--- src/rtl/echo_delay_line_if.sv ---
// rtl/echo_delay_line_if.sv - sample-beat bundle between the sample source and the delay line
interface echo_delay_line_if #(
  parameter int DATA_W = 8,
  parameter int ADDR_W = 4
);
  logic                     in_valid;
  logic signed [DATA_W-1:0] in_data;
  logic [ADDR_W-1:0]        delay;
  logic                     mode;
  logic                     out_valid;
  logic signed [DATA_W-1:0] out_data;
  logic                     primed;

  modport master (
    output in_valid, in_data, delay, mode,
    input  out_valid, out_data, primed
  );

  modport slave (
    input  in_valid, in_data, delay, mode,
    output out_valid, out_data, primed
  );
endinterface

--- src/rtl/echo_delay_line.sv ---
// rtl/echo_delay_line.sv - circular-buffer delay line with optional saturated echo mix
module echo_delay_line #(
  parameter int DATA_W    = 8,
  parameter int ADDR_W    = 4,
  parameter int MIX_SHIFT = 1
) (
  input logic               clk,
  input logic               rst,
  echo_delay_line_if.slave  bus
);
  localparam int DEPTH = 2 ** ADDR_W;
  localparam logic [ADDR_W-1:0]        FILL_MAX = '1;
  localparam logic signed [DATA_W-1:0] SAT_MAX  = {1'b0, {(DATA_W-1){1'b1}}};
  localparam logic signed [DATA_W-1:0] SAT_MIN  = {1'b1, {(DATA_W-1){1'b0}}};

  logic signed [DATA_W-1:0] mem [DEPTH];

  logic [ADDR_W-1:0]        wr_ptr;
  logic [ADDR_W-1:0]        fill;
  logic                     out_valid_q;
  logic signed [DATA_W-1:0] out_data_q;
  logic                     primed_q;

  logic [ADDR_W-1:0]        rd_addr;
  logic                     bypass;
  logic                     warm_up;
  logic signed [DATA_W-1:0] tap;
  logic signed [DATA_W-1:0] tap_att;
  logic signed [DATA_W:0]   mix_sum;
  logic signed [DATA_W-1:0] mix_sat;
  logic signed [DATA_W-1:0] result;
  logic [ADDR_W-1:0]        fill_next;

  // Pointer arithmetic wraps naturally at ADDR_W bits, giving the mod-DEPTH read address.
  assign rd_addr = wr_ptr - bus.delay;
  assign bypass  = (bus.delay == '0);
  assign warm_up = (bus.delay > fill);

  always_comb begin
    tap = '0;
    if (bypass)
      tap = bus.in_data;
    else if (!warm_up)
      tap = mem[rd_addr];
  end

  assign tap_att = tap >>> MIX_SHIFT;
  assign mix_sum = {bus.in_data[DATA_W-1], bus.in_data} + {tap_att[DATA_W-1], tap_att};

  // Overflow shows up as the two top bits of the widened sum disagreeing.
  always_comb begin
    mix_sat = mix_sum[DATA_W-1:0];
    if (mix_sum[DATA_W] != mix_sum[DATA_W-1])
      mix_sat = mix_sum[DATA_W] ? SAT_MIN : SAT_MAX;
  end

  assign result    = bus.mode ? mix_sat : tap;
  assign fill_next = (fill == FILL_MAX) ? fill : fill + 1'b1;

  always_ff @(posedge clk) begin
    if (bus.in_valid && !rst)
      mem[wr_ptr] <= bus.in_data;
  end

  always_ff @(posedge clk or posedge rst) begin
    if (rst) begin
      wr_ptr      <= '0;
      fill        <= '0;
      out_valid_q <= 1'b0;
      out_data_q  <= '0;
      primed_q    <= 1'b0;
    end else if (bus.in_valid) begin
      wr_ptr      <= wr_ptr + 1'b1;
      fill        <= fill_next;
      out_valid_q <= 1'b1;
      out_data_q  <= result;
      primed_q    <= !warm_up || bypass;
    end else begin
      out_valid_q <= 1'b0;
    end
  end

  assign bus.out_valid = out_valid_q;
  assign bus.out_data  = out_data_q;
  assign bus.primed    = primed_q;
endmodule

--- src/flat_wrapper.sv ---
// flat-port wrapper written by rule: the top's interface ports become plain ports
module echo_delay_line_flat 
#(
  parameter int DATA_W    = 8,
  parameter int ADDR_W    = 4,
  parameter int MIX_SHIFT = 1
)
  (clk, rst, bus_in_valid, bus_in_data, bus_delay, bus_mode, bus_out_valid, bus_out_data, bus_primed);
  echo_delay_line_if #(.DATA_W(DATA_W), .ADDR_W(ADDR_W)) bus_i ();
  input logic clk;
  input logic rst;
  input wire logic [$bits(bus_i.in_valid)-1:0] bus_in_valid;
  input wire logic [$bits(bus_i.in_data)-1:0] bus_in_data;
  input wire logic [$bits(bus_i.delay)-1:0] bus_delay;
  input wire logic [$bits(bus_i.mode)-1:0] bus_mode;
  output wire logic [$bits(bus_i.out_valid)-1:0] bus_out_valid;
  output wire logic [$bits(bus_i.out_data)-1:0] bus_out_data;
  output wire logic [$bits(bus_i.primed)-1:0] bus_primed;
  assign bus_i.in_valid = bus_in_valid;
  assign bus_i.in_data = bus_in_data;
  assign bus_i.delay = bus_delay;
  assign bus_i.mode = bus_mode;
  assign bus_out_valid = bus_i.out_valid;
  assign bus_out_data = bus_i.out_data;
  assign bus_primed = bus_i.primed;
  echo_delay_line #(.DATA_W(DATA_W), .ADDR_W(ADDR_W), .MIX_SHIFT(MIX_SHIFT)) u_core (.clk(clk), .rst(rst), .bus(bus_i));
endmodule
--- config.mk ---
export PLATFORM = ihp-sg13g2
export DESIGN_NAME = echo_delay_line_flat
export DESIGN_NICKNAME = d
export VERILOG_FILES = /design/src/rtl/echo_delay_line_if.sv /design/src/rtl/echo_delay_line.sv /design/src/flat_wrapper.sv
export SDC_FILE = /design/constraint.sdc
export NUM_CORES = 1
export LEC_CHECK = 0
export ABC_AREA = 1
export CAP_MARGIN = 20
export CORE_ASPECT_RATIO = 1.4
export CORE_MARGIN = 20
export CORE_UTILIZATION = 63
export CTS_CLUSTER_DIAMETER = 60
export DETAILED_ROUTE_END_ITERATION = 8
export DONT_BUFFER_PORTS = 1
export PLACE_DENSITY = 0.82
export RECOVER_POWER = 25
export SKIP_LAST_GASP = 1
export SLEW_MARGIN = 10
export SYNTH_ARGS = -nofsm -noshare
export SYNTH_HDL_FRONTEND = slang
export SYNTH_SLANG_ARGS = --single-unit
--- constraint.sdc ---
create_clock -name clk -period 2.7 [get_ports clk]
set_input_delay 0 -clock clk [delete_from_list [all_inputs] [get_ports clk]]
set_output_delay 0 -clock clk [all_outputs]
set_load 0.01 [all_outputs]
### Yosys cells after proc, flatten, opt, wreduce, memory -nomap -nowiden

Memory sizes are Yosys's and may differ from the RTL's.
Cells that the tools add are included.

| operators by class | value |
|---|---|
| bitwise logic cells | 1 |
| add/subtract/negate cells | 4 |
| $lt $le $gt $ge | 1 |
| reductions and logical operators | 6 |
| muxes and demuxes | 8 |
| equality and inequality tests | 2 |

Operators by type and width:

| cell | number |
|---|---|
| 8-bit two-way mux | 5 |
| 8-bit by 7-bit adder with 9-bit output | 1 |
| 4-bit by 1-bit adder with 4-bit output (second input constant) | 2 |
| 4-bit == test (second input constant) | 1 |
| 4-bit > comparator | 1 |
| 4-bit logical NOT | 1 |
| 4-bit subtractor | 1 |
| 1-bit two-way mux | 3 |
| 1-bit logical NOT | 2 |
| 2-bit AND reduction | 1 |
| 1-bit logical AND | 1 |
| 1-bit logical OR | 1 |
| 1-bit != test | 1 |
| 1-bit NOT | 1 |

| storage, ports and cells | value |
|---|---|
| input port bits | 16 |
| flip-flop bits (word level) | 18 |
| memories kept | 1 |
| RAM bits | 128 |
| output and inout port bits | 10 |

Memory list:

| memory | depth | width | rd ports | clocked after memory_dff | wr ports | RTL line | RTL |
|---|---|---|---|---|---|---|---|
| u_core.mem | 16 | 8 | 1 | 0 | 1 | echo_delay_line.sv:16 | `logic signed [DATA_W-1:0] mem [DEPTH];` |

### Logic depth before layout (Yosys ltp)

Gate-level depths: netlist (run 1).
An unclocked memory read counts as a cell.

| depth | value |
|---|---|
| depth after elaboration | 8 |
| mapped depth | 30 |

### Worst setup path before layout (run 1)

OpenSTA, ideal clock, no wires.

| path | value |
|---|---|
| path kind | flip-flop to flip-flop |
| from | register u_core.wr_ptr[1] |
| to | register u_core.out_data_q[2] (netlist: u_core.bus.out_data[2]) |
| stages on the path, launching flop included | 27 |
| buffers on the path | 3 |
| data arrival time | 2.031 ns |
| slack | 0.551 ns |
| data required time | 2.582 ns |
| library setup time | 0.118 ns |
| path through | dfrbpq_1 -> buf_16 -> xnor2_1 -> xnor2_1 -> buf_8 -> nand2_2 -> o21ai_1 -> nand2_1 -> nand3_1 -> nand2_1 -> o21ai_1 -> xnor2_1 -> nand2_2 -> nand2_2 -> nand2_2 -> nand2_2 -> nand2_2 -> nand2_2 -> nand2_2 -> nand2_2 -> nand2_2 -> nand3_1 -> buf_8 -> nand2_2 -> nand2_2 -> nand2_2 -> nand2_2 |

| on the way | value |
|---|---|
| cells in the longest elaborated chain, start to end | 8 |
| elaborated cells on any way between the ends | 9 |

RTL lines:

| what | RTL line | RTL |
|---|---|---|
| from (decl) | echo_delay_line.sv:18 | `logic [ADDR_W-1:0] wr_ptr;` |
| from (signal assigned) | echo_delay_line.sv:73 | `wr_ptr <= wr_ptr + 1'b1;` |
| 4-bit subtractor * | echo_delay_line.sv:35 | `assign rd_addr = wr_ptr - bus.delay;` |
| memory 16 x 8 bit * | - |  |
| 8-bit two-way mux * | echo_delay_line.sv:43 | `else if (!warm_up)` |
| 8-bit two-way mux * | echo_delay_line.sv:41 | `if (bypass)` |
| 8-bit by 7-bit adder with 9-bit output | echo_delay_line.sv:48 | `assign mix_sum = {bus.in_data[DATA_W-1], bus.in_data} + {tap_att[DATA_W-1], tap_att};` |
| 8-bit two-way mux / 1-bit != test (equally long branches) | echo_delay_line.sv:54, echo_delay_line.sv:53 |  |
| 8-bit two-way mux | echo_delay_line.sv:53 | `if (mix_sum[DATA_W] != mix_sum[DATA_W-1])` |
| 8-bit two-way mux * | echo_delay_line.sv:57 | `assign result = bus.mode ? mix_sat : tap;` |
| to (signal assigned) | echo_delay_line.sv:76 | `out_data_q <= result;` |
| to (decl) | echo_delay_line.sv:21 | `logic signed [DATA_W-1:0] out_data_q;` |

Every way passes the cells marked *; elsewhere a longest branch is shown, timed or not.
A chain may end at the register's enable or synchronous reset.

### Worst setup path after layout (run 1)

Same ends and word-level chain as after synthesis.

==> results.md, run 1 <==
- Initial antenna violation count: 0
- Tightest Pin Transition: 0.499 ns
- Worst path slowest cell: dfrbpq_1
- TAP cells: 0
- Metal4 WL: around 1700 µm
- H-Tree Depth: 5
- Metal2 WL: between 10000 and 15000 µm
- I/O Buffers: 0
- Status: finished with violations
- Final Net Count: roughly 1200
- DR iter-0 viols: between 300 and 400
- Crit Path Category: flop to flop
- Max cap viols: 0
- Yosys top cell area share: between 50% and 60%
- Max-fanout violation count: 1
- Max incr delay on CP: approximately 0.26 ns
- Period utilization: a little over nine tenths
- Final HPWL DP: 19400 µm
- Synth Cell Area: around 14000 µm²
- Power Dens Cells: roughly 610 nW/µm²
- Clk sinks: between 100 and 150
- Routed wl Metal3: roughly 11000 µm
- Total core area: around 22000 µm²
- Hold slack: about 0.034 ns
- Top cells by area, synth: dfrbpq_1 (51%), nand2_1 (12%), o21ai_1 (11%), a21oi_1 (3.4%), nor2_1 (3.3%)
- DRC viols: 0
- Clock-pin slew on the worst setup and hold paths: about 0.030 ns
- Top_reg_cell synth: dfrbpq_1
- Initial Util: between 60 and 70%
- Worst Slack Setup Final: approximately 0.14 ns
- Flops & latches, synth: approximately 150
- Setup TNS: 0 ns
- Synth cell types: 28
- GRT Util Overall: about a tenth
- CP delay by family, top: simple AND/OR/NAND/NOR gates
- Setup Skew: around 0.011 ns
- Largest area contributor in the netlist: dfrbpq_1
- CTS tree: built
- Multi-input logic area: a little over 6000 µm²
- Chip height: about 220 µm
- Layout cell share with drive strength beyond 1: 9.85%
- Worst EP required: 2.95 ns
- VDD IR max: ~0.016 V
- Design Power: between 10 and 15 mW
- Root buf cell: buf_8
- Global-route wire length before repair: 42700 µm
- Final count of hold timing violations: 0
- Max FO, Critical Path: 8
- Fill cells: 908
- Vias in the first global route: between 6000 and 7000
- Num CTS Buffers: a little under 50
- Min Tclk post-route: around 2.6 ns
- Highest Clock Rate: ~0.39 GHz
- Critical Path Start Type: flop
- Layout area overhead: 20.7%
- Register area: ~7200 µm²
- Slew margin rel.: 80.1%
- Via density: a little under 6
- Mapped Avg Cell Area: approximately 15 µm²
- Min-delay worst type: primary input to flop
- CTS Buffer Depth: 3
- CP arrival: roughly 2.8 ns
- # placed instances: roughly 1100
- Leakage: approximately 430 nW
- Latest clock arrival within the worst-skew pair: between 0.3 and 0.4 ns
- Mapped Cells: roughly 950
- Layout Utilization: ~80%
- Violated checks: max-fanout violations
- CP endpoint kind: flop
- # setup viols final: 0
- WL final: between 20000 and 30000 µm
- Fin. max-slew vios: 0
- Full die area: 36200 µm²
- Inserted Diodes: 0
- Buffer and inverter count on the worst path: 3
- Drt wl/cell: around 23 µm
- Vias: between 7000 and 8000
- Fin cells: 1198
- Final GP Congestion: about 0.53
- Design Area, Final: between 15000 and 20000 µm²
- First-pass DRT Iterations: 4
- Die width: 167 µm
- Largest net degree at the start of global routing: 17
- Overflow after GRT: 0
- Remaining antenna violation count: 0
- Boundary pin count: 26
- Row count: between 40 and 50
- Place WS: approximately 0.086 ns
- Register area share after synthesis: between 50% and 60%
- Most common cell on crit path: nand2_2
- Area after DPL: ~15000 µm²
- Synth Warn #: 1
report_power, final:
group	internal [mW]	switching (mW)
Combinational	1.37	2.05
Clock	1.77	0.770
Sequential	4.16	0.327
area by class of cell:
| class | instances | share of cell area, % |
|---|---|---|
| Sequential cell | 146 | 41.9 |
| Multi-Input combinational cell | 699 | 35.5 |
| Clock buffer | 49 | 8.80 |
| Timing Repair Buffer | 126 | 6.72 |
| Tie cell | 128 | 5.44 |
| Inverter | 36 | 1.24 |
| Clock inverter | 14 | 0.446 |
layer usage:
layer	track usage (%)	vias to the layer above	part of all wire, %
Metal5	0	-	0
Metal3	14.2	262	40
Metal1	-	3559	-
Metal2	27.2	3199	54
Metal4	0.470	0	6.3
sequential cells by signal (all words and copies together), names as in the netlist:
name and flops:
u_core.bus.out_valid 1, u_core.wr_ptr 4, u_core.fill 4, u_core.bus.primed 1, u_core.mem 128, u_core.bus.out_data 8
cell usage after synthesis (all sizes together) (7+ instances only):
cell type,number
o21ai,168
inv,36
buf,65
a21oi,54
nand2,269
nor2,69
nand3,49
nand2b,8
dfrbpq,146
nor3,7
xor2,8
nor2b,44
xnor2,18
worst reg2reg max path, stage by stage (launching register included):
cell and delay (ns):
dfrbpq_1 0.26, xnor2_1 0.17, nand2_1 0.08, nand2_1 0.15
buf_8 0.13, buf_2 0.11, nand2_1 0.10, a21oi_1 0.10
nor3_1 0.06, o21ai_1 0.17, xnor2_1 0.19, nand2_2 0.09
nand2_2 0.05, nand2_2 0.05, nand2_2 0.05, nand2_2 0.05
nand2_2 0.04, nand2_2 0.05, nand2_2 0.05, nand2_2 0.08
nand3_1 0.09, buf_4 0.14, nand2_2 0.05, nand2_2 0.04
nand2_2 0.06, nand2_2 0.04
timing repair:
action | in CTS | in global routing
endpoints found under the setup margin | 0 | 8
setup buffers | 0 | 9
hold buffers | 15 | 0
endpoints found under the hold margin | 55 | 0
gates resized for setup | 0 | 7
kinds of logic after synthesis:
| family | after synthesis | share of synthesized area [%] |
|---|---|---|
| multiplexers | 1 | 0.128 |
| XOR/XNOR | 26 | 2.67 |
| AO/OA/AOI/OAI | 223 | 14.3 |
| other | 1 | 0.0513 |
| AND/OR/NAND/NOR | 449 | 25.6 |
| buffers and inverters | 101 | 6.70 |
| flip-flops | 146 | 50.5 |
worst paths after layout:
| path | depth (start not counted) | end | start | slack (ns) |
|---|---|---|---|---|
| worst max-delay path | 25 | u_core.bus.out_data[2]$_DFFE_PP0P_ | u_core.wr_ptr[1]$_DFFE_PP0P_ | 0.14 |
| worst min-delay path | 7 | u_core.bus.out_data[1]$_DFFE_PP0P_ | bus_in_data[1] | 0.03 |
| worst max register to register | 25 | u_core.bus.out_data[2]$_DFFE_PP0P_ | u_core.wr_ptr[1]$_DFFE_PP0P_ | 0.14 |
| worst min register to register | 2 | u_core.mem[15][7]$_DFFE_PP_ | u_core.mem[15][7]$_DFFE_PP_ | 0.28 |
| max in group asynchronous | 4 | u_core.bus.out_data[3]$_DFFE_PP0P_ | rst | 1.82 |
| min in group asynchronous | 2 | u_core.wr_ptr[0]$_DFFE_PP0P_ | rst | 0.36 |
cells in the final DEF, fill, tap and decap left out, types with 47 or more instances in the layout:
cell type	synthesis	routed
nand3_1	49	49
nor2_1	65	65
a21oi_1	53	53
dfrbpq_1	146	145
nand2_1	228	226
buf_1	40	95
o21ai_1	168	168
inv_1	33	47
tiehi	1	128
No activity file was read; power rests on OpenSTA's default activity.
==> inputs of run 2 (changes only) <==
- CORE_UTILIZATION: 63 -> 65
- PLACE_DENSITY: 0.82 -> 0.85
- clock period: 2.7 -> 3.3 ns (I/O delays scaled with it)
==> run 2 against run 1 <==
Against the previous run:
- the run still ends with max-fanout violations unresolved
- die area is 2.4% lower
- wire length is 2.5% higher
- cell area is 1.1% lower
- maximum frequency is 16% lower
- core utilization is 2.1 points higher
- cell count is 1.4% lower
- critical path depth is 1 higher
- flip-flop and latch count stayed put
- via count is 1.9% higher
- combinational power is 22% lower
- largest cell class unchanged
- largest power group unchanged
==> results.md, run 2 (synthesis gave the netlist of run 1 again) <==
- Reg2reg end: u_core.bus.out_data[7]$_DFFE_PP0P_
- Most common cell on crit path: nand2_2
- Routed wl Metal3: 10300 µm (-5.0%)
- Hold-fix buffers, CTS: 15 (unchanged)
- Clk sinks: 146 (unchanged)
- CP arrival: 3.31 ns (+0.50 ns)
- Largest net degree at the start of global routing: 17 (unchanged)
- Grt Metal3 use: 14.0% (-0.20 points)
- Leakage: 386 nW (-9.9%)
- CTS Buffer Depth: 3 (unchanged)
- # setup viols final: 0 (unchanged)
- Row count: 45 (-2.2%)
- Layout Utilization: 79.9% (+2.1 points)
- Metal2 WL: 15400 µm (+5.9%)
- Die width: 165 µm (-1.2%)
- Most Crowded Layer GR: Metal2
- Worst EP required: 3.55 ns (+0.60 ns)
- Inserted Diodes: 0 (unchanged)
- Max reg flops: 128 (unchanged)
- Register name with the most flops: u_core.mem
- Design Area, Final: 16900 µm² (-1.1%)
- R2R depth: 26 (+4.0%)
- Clock-pin slew on the worst setup and hold paths: 0.02 ns (about the same)
- I/O Buffers: 0 (unchanged)
- Worst Slack Setup Final: 0.238 ns (+0.0987 ns)
- Reg-to-reg slack, setup: 0.24 ns (+0.10 ns)
- Initial Util: 67.0% (+2.5 points)
- Latest clock arrival within the worst-skew pair: 0.37 ns (about the same)
- Global-route wire length before repair: 43700 µm (+2.2%)
- Slew margin rel.: 80.2% (+0.12 points)
- Worst path slowest cell: dlygate4sd3_1
- Reg2Reg Launch Point: u_core.wr_ptr[0]$_DFFE_PP0P_
- Hold Path Depth: 5 (-2)
- Area after DPL: 15100 µm² (-0.46%)
- Most frequent cells in the layout: nand2_1 (228), o21ai_1 (168), dfrbpq_1 (146)
- CP endpoint kind: flop
- Highest Clock Rate: 0.327 GHz (-16%)
- Num CTS Buffers: 49 (unchanged)
- Max-fanout violation count: 1 (unchanged)
- DR iter-0 viols: 432 (+22%)
- Metal2 Use GR: 30.5% (+3.3 points)
- Final HPWL DP: 20000 µm (+3.1%)
- Vias in the first global route: 6695 (+1.4%)
- Full die area: 35400 µm² (-2.4%)
- Power Dens Cells: 500 nW/µm² (-18%)
- Crit Path Category: flop to flop
- Max FO, Critical Path: 8 (unchanged)
- Min Tclk post-route: 3.06 ns (+0.501 ns)
- VDD IR max: 0.0128 V (-19%)
- Remaining antenna violation count: 0 (unchanged)
- CP delay by family, top: simple AND/OR/NAND/NOR gates
- Max cap viols: 0 (unchanged)
- First-pass DRT Iterations: 5 (+1)
- Min-delay worst type: primary input to flop
- Final GP Congestion: 0.477 (-9.2%)
- Vias: 7152 (+1.9%)
- Layout area overhead: 19.3%
- Layout cell share with drive strength beyond 1: 8.72% (-1.1 points)
- RSZ-0062 raised after global routing: false
- Overflow after GRT: 0 (unchanged)
- Fin. max-slew vios: 0 (unchanged)
- Critical Path Start Type: flop
- Post-CTS Setup Repair Bufs: 0 (unchanged)
- Via density: 6.06 (+3.3%)
- WL final: 27700 µm (+2.5%)
- Final Net Count: 1185 (-1.4%)
- Post-CTS Resized: 0 (unchanged)
- DRC viols: 0 (unchanged)
- Boundary pin count: 26 (unchanged)
- H-Tree Depth: 5 (unchanged)
- Hold slack: 0.0169 ns (-0.0167 ns)
- Place WS: 0.413 ns (+0.327 ns)
- Metal4 usage: 0.396% (-0.075 points)
- Max incr delay on CP: 0.38 ns (+0.12 ns)
- Total core area: 21100 µm² (-3.7%)
- # placed instances: 1101 (-0.81%)
- Metal4 WL: 2060 µm (+21%)
- Hold path endpoint: u_core.bus.out_data[0]$_DFFE_PP0P_
- Commonest non-fill, non-tap cell in the layout: nand2_1
- Initial antenna violation count: 0 (unchanged)
- Buffer and inverter count on the worst path: 3 (unchanged)
- Drt wl/cell: 23.5 µm (+3.9%)
- Status: finished with violations
- Min-delay src: bus_delay[2]
- Fin cells: 1181 (-1.4%)
- Period utilization: 92.8% (-2.1 points)
- Setup TNS: 0 ns (unchanged)
- Violated checks: max-fanout violations
- Final count of hold timing violations: 0 (unchanged)
- GRT Util Overall: 10.8% (+0.69 points)
- Tightest Pin Transition: 0.496 ns (-0.00311 ns)
- Root buf cell: buf_8
- Setup Skew: 0.00709 ns (-0.00348 ns)
- Design Power: 8.45 mW (-19%)
- CTS tree: built
- TAP cells: 0 (unchanged)
- Chip height: 215 µm (-1.3%)
[run 2: cell types whose count changed in the layout (fill, tap and decap cells not counted), moves of 2 or more]
cell and change:
buf_8 -2, nand2_2 -2, nand2_1 +2, buf_1 -6, buf_2 -8
[run 2: cell type report]
type,instances,area (µm²)
repair buffers,109,971
tie cells,128,929
clock buffers,49,1500
inverters,36,212
flip-flops and latches,146,7150
fillers,849,4250
multi-input cells,699,6050
clock inverters,14,76.2
[run 2: worst register-to-register path, stage delays in order (launching register included)]
cell and delay (ns):
dfrbpq_1 0.31, xnor2_1 0.28, buf_4 0.20, buf_1 0.17
nand2_1 0.08, o21ai_1 0.06, nand2_1 0.08, nand2_1 0.04
nand2_1 0.05, nand3_1 0.07, nand3_1 0.11, nand2_2 0.07
nand2_1 0.09, o21ai_1 0.17, nand2_2 0.08, nand2_2 0.05
nand2_2 0.05, nand2_2 0.05, nand2_2 0.05, nand2_2 0.05
nand2_2 0.06, nand2_2 0.05, nand2_2 0.09, nand3_1 0.09
a21oi_1 0.07, dlygate4sd3_1 0.38, nand2b_1 0.07
[run 2: worst max path at each step]
stage                                  from                                  to  slack (ns)  depth (start not counted)
2_1_floorplan  u_core.wr_ptr[1]$_DFFE_PP0P_  u_core.bus.out_data[2]$_DFFE_PP0P_        1.15                         26
3_3_place_gp   u_core.wr_ptr[1]$_DFFE_PP0P_  u_core.bus.out_data[2]$_DFFE_PP0P_        0.58                         25
3_5_place_dp   u_core.wr_ptr[0]$_DFFE_PP0P_  u_core.bus.out_data[5]$_DFFE_PP0P_        0.41                         25
4_1_cts        u_core.wr_ptr[0]$_DFFE_PP0P_  u_core.bus.out_data[7]$_DFFE_PP0P_        0.30                         26
5_1_grt        u_core.wr_ptr[0]$_DFFE_PP0P_  u_core.bus.out_data[7]$_DFFE_PP0P_       0.005                         26
6_report       u_core.wr_ptr[0]$_DFFE_PP0P_  u_core.bus.out_data[7]$_DFFE_PP0P_        0.24                         26
[run 2: metal layers]
layer   share of wire (%)  vias up
Metal1                  -     3540
Metal2                 56     3272
Metal3                 37      340
Metal4                7.4        0
Metal5                  0        -
[run 2: report_power, final]
| group | switching, mW | internal [mW] |
|---|---|---|
| logic | 1.65 | 1.04 |
| clock network | 0.626 | 1.45 |
| registers | 0.286 | 3.40 |
==> inputs of run 3 (changes only) <==
- CORE_ASPECT_RATIO: 1.4 -> 0.8
==> run 3 against run 2 <==
Against the previous run:
- the run still ends with max-fanout violations unresolved
- wire length is 1.7% lower
- clock power hardly changed
- clock-buffer cell count stayed put
- critical path type unchanged
- critical endpoint is now u_core.bus.out_data[6]$_DFFE_PP0P_
==> results.md, run 3 (synthesis gave the netlist of run 1 again) <==
- Vias in the first global route: 6729 (+0.51%)
- Period utilization: 88.8% (-4.0 points)
- Buffer and inverter count on the worst path: 4 (+1)
- Largest net degree at the start of global routing: 17 (unchanged)
- Final HPWL DP: 19200 µm (-3.5%)
- Leakage: 387 nW (+0.42%)
- CTS Buffer Depth: 3 (unchanged)
- Max-fanout violation count: 1 (unchanged)
- TAP cells: 0 (unchanged)
- I/O Buffers: 0 (unchanged)
- Clk sinks: 146 (unchanged)
- Clock-pin slew on the worst setup and hold paths: 0.03 ns (about the same)
- DR iter-0 viols: 401 (-7.2%)
- CTS tree: built
- RSZ-0062 raised after global routing: false
- Setup TNS: 0 ns (unchanged)
- Most common cell on crit path: nand2_2
- Die width: 205 µm (+24%)
- Latest clock arrival within the worst-skew pair: 0.37 ns (about the same)
- Most frequent cells in the layout: nand2_1 (228), o21ai_1 (168), dfrbpq_1 (146)
- Min Tclk post-route: 2.93 ns (-0.132 ns)
- Initial antenna violation count: 0 (unchanged)
- Layout cell share with drive strength beyond 1: 8.78% (+0.055 points)
- Inserted Diodes: 0 (unchanged)
- Tightest Pin Transition: 0.530 ns (+0.0332 ns)
- Layout area overhead: 19.5%
- Fin. max-slew vios: 0 (unchanged)
- Total core area: 21200 µm² (about the same)
- WL final: 27200 µm (-1.7%)
- Grt Metal3 use: 16.3% (+2.3 points)
- Min-delay worst type: primary input to flop
- Most Crowded Layer GR: Metal2
- Status: finished with violations
- Commonest non-fill, non-tap cell in the layout: nand2_1
- Final GP Congestion: 0.468 (-1.8%)
- Remaining antenna violation count: 0 (unchanged)
- CP arrival: 3.18 ns (-0.13 ns)
- Setup Skew: 0.00487 ns (-0.00222 ns)
- Power Dens Cells: 499 nW/µm² (-0.16%)
- First-pass DRT Iterations: 5 (unchanged)
- Global-route wire length before repair: 42900 µm (-1.6%)
- GRT Util Overall: 10.4% (-0.38 points)
- Critical Path Start Type: flop
- Metal4 usage: 0.246% (-0.15 points)
- Worst path slowest cell: nand3_1
- Root buf cell: buf_8
- Num CTS Buffers: 49 (unchanged)
- Row count: 34 (-24%)
- Overflow after GRT: 0 (unchanged)
- DRC viols: 0 (unchanged)
- Routed wl Metal3: 11700 µm (+14%)
- Via density: 5.85 (-3.3%)
- # setup viols final: 0 (unchanged)
- Hold slack: 0.0448 ns (+0.0279 ns)
- Final count of hold timing violations: 0 (unchanged)
- Full die area: 35300 µm² (-0.27%)
- VDD IR max: 0.0125 V (-2.8%)
- H-Tree Depth: 5 (unchanged)
- Max reg flops: 128 (unchanged)
- CP endpoint kind: flop
- Crit Path Category: flop to flop
- Chip height: 172 µm (-20%)
- Metal2 WL: 13900 µm (-9.6%)
- Worst EP required: 3.55 ns (about the same)
- CP delay by family, top: simple AND/OR/NAND/NOR gates
- Initial Util: 66.9% (about the same)
- Register name with the most flops: u_core.mem
- Metal2 Use GR: 26.3% (-4.2 points)
- Highest Clock Rate: 0.341 GHz (+4.5%)
- Max cap viols: 0 (unchanged)
- Metal4 WL: 1540 µm (-25%)
- Max incr delay on CP: 0.38 ns (about the same)
- Final Net Count: 1189 (+0.34%)
- Slew margin rel.: 78.9% (-1.3 points)
- Boundary pin count: 26 (unchanged)
- Drt wl/cell: 23.0 µm (-2.0%)
- Vias: 6938 (-3.0%)
- Violated checks: max-fanout violations
- Max FO, Critical Path: 7 (-1)
## run 3: cell types whose count changed in the layout (fill, tap and decap cells not counted), sizes merged
| cell | delta |
|---|---|
| buf | +2 |
| dlygate4sd3 | +2 |
## run 3: repair_timing
item | CTS | global route
resized for setup | 0 | 0
setup buffers | 0 | 4
hold buffers | 17 | 0
hold endpoints to repair | 65 | 0
endpoints found under the setup margin | 0 | 2
## run 3: final timing paths
kind                            slack [ns]                          from                                 end  cells past startpoint
worst max register to register        0.37  u_core.wr_ptr[0]$_DFFE_PP0P_  u_core.bus.out_data[6]$_DFFE_PP0P_                     27
worst max-delay path                  0.37  u_core.wr_ptr[0]$_DFFE_PP0P_  u_core.bus.out_data[6]$_DFFE_PP0P_                     27
worst min-delay path                  0.04                bus_in_data[1]  u_core.bus.out_data[1]$_DFFE_PP0P_                      7
worst min register to register        0.29    u_core.mem[7][4]$_DFFE_PP_          u_core.mem[7][4]$_DFFE_PP_                      2
min in group asynchronous             0.34                           rst        u_core.wr_ptr[0]$_DFFE_PP0P_                      2
max in group asynchronous             2.43                           rst  u_core.bus.out_data[7]$_DFFE_PP0P_                      4
## run 3: metrics by stage
step                total power, mW  cell area (µm²)  worst slack [ns]  utilization, %  std cells
floorplan                      5.77            15100              1.15               -       1074
global placement               6.15            15000             0.420            71.0       1099
detailed placement             6.23            15000             0.329            71.0       1099
CTS                            8.39            16900             0.139            79.8       1179
global route                   8.88            16900             0.129            80.0       1185
finish                         8.45            16900             0.369            80.0       1185
## run 3: report_power, final
group          internal, mW  total [mW]  switching (mW)
Sequential             3.40        3.70           0.293
Combinational          1.03        2.66            1.64
Clock                  1.45        2.09           0.642
Total                  5.88        8.45            2.57
## run 3: layout make-up
cell class | count | area, µm²
fillers | 835 | 4230
multi-input cells | 699 | 6050
tie cells | 128 | 929
repair buffers | 113 | 1000
flip-flops and latches | 146 | 7150
clock buffers | 49 | 1500
clock inverters | 14 | 76.2
inverters | 36 | 212
## run 3: metal layers
layer	up-vias	share of wire [%]
Metal1	3530	-
Metal2	3113	51
Metal3	284	43
Metal4	11	5.6
Metal5	-	0.30
## run 3: worst min-delay path, stage by stage
cell	delay, ns
nor3_1	0.04
nand2b_1	0.10
xor2_1	0.09
nand2_2	0.04
nand2_2	0.04
nand2_2	0.03
nand2_2	0.03
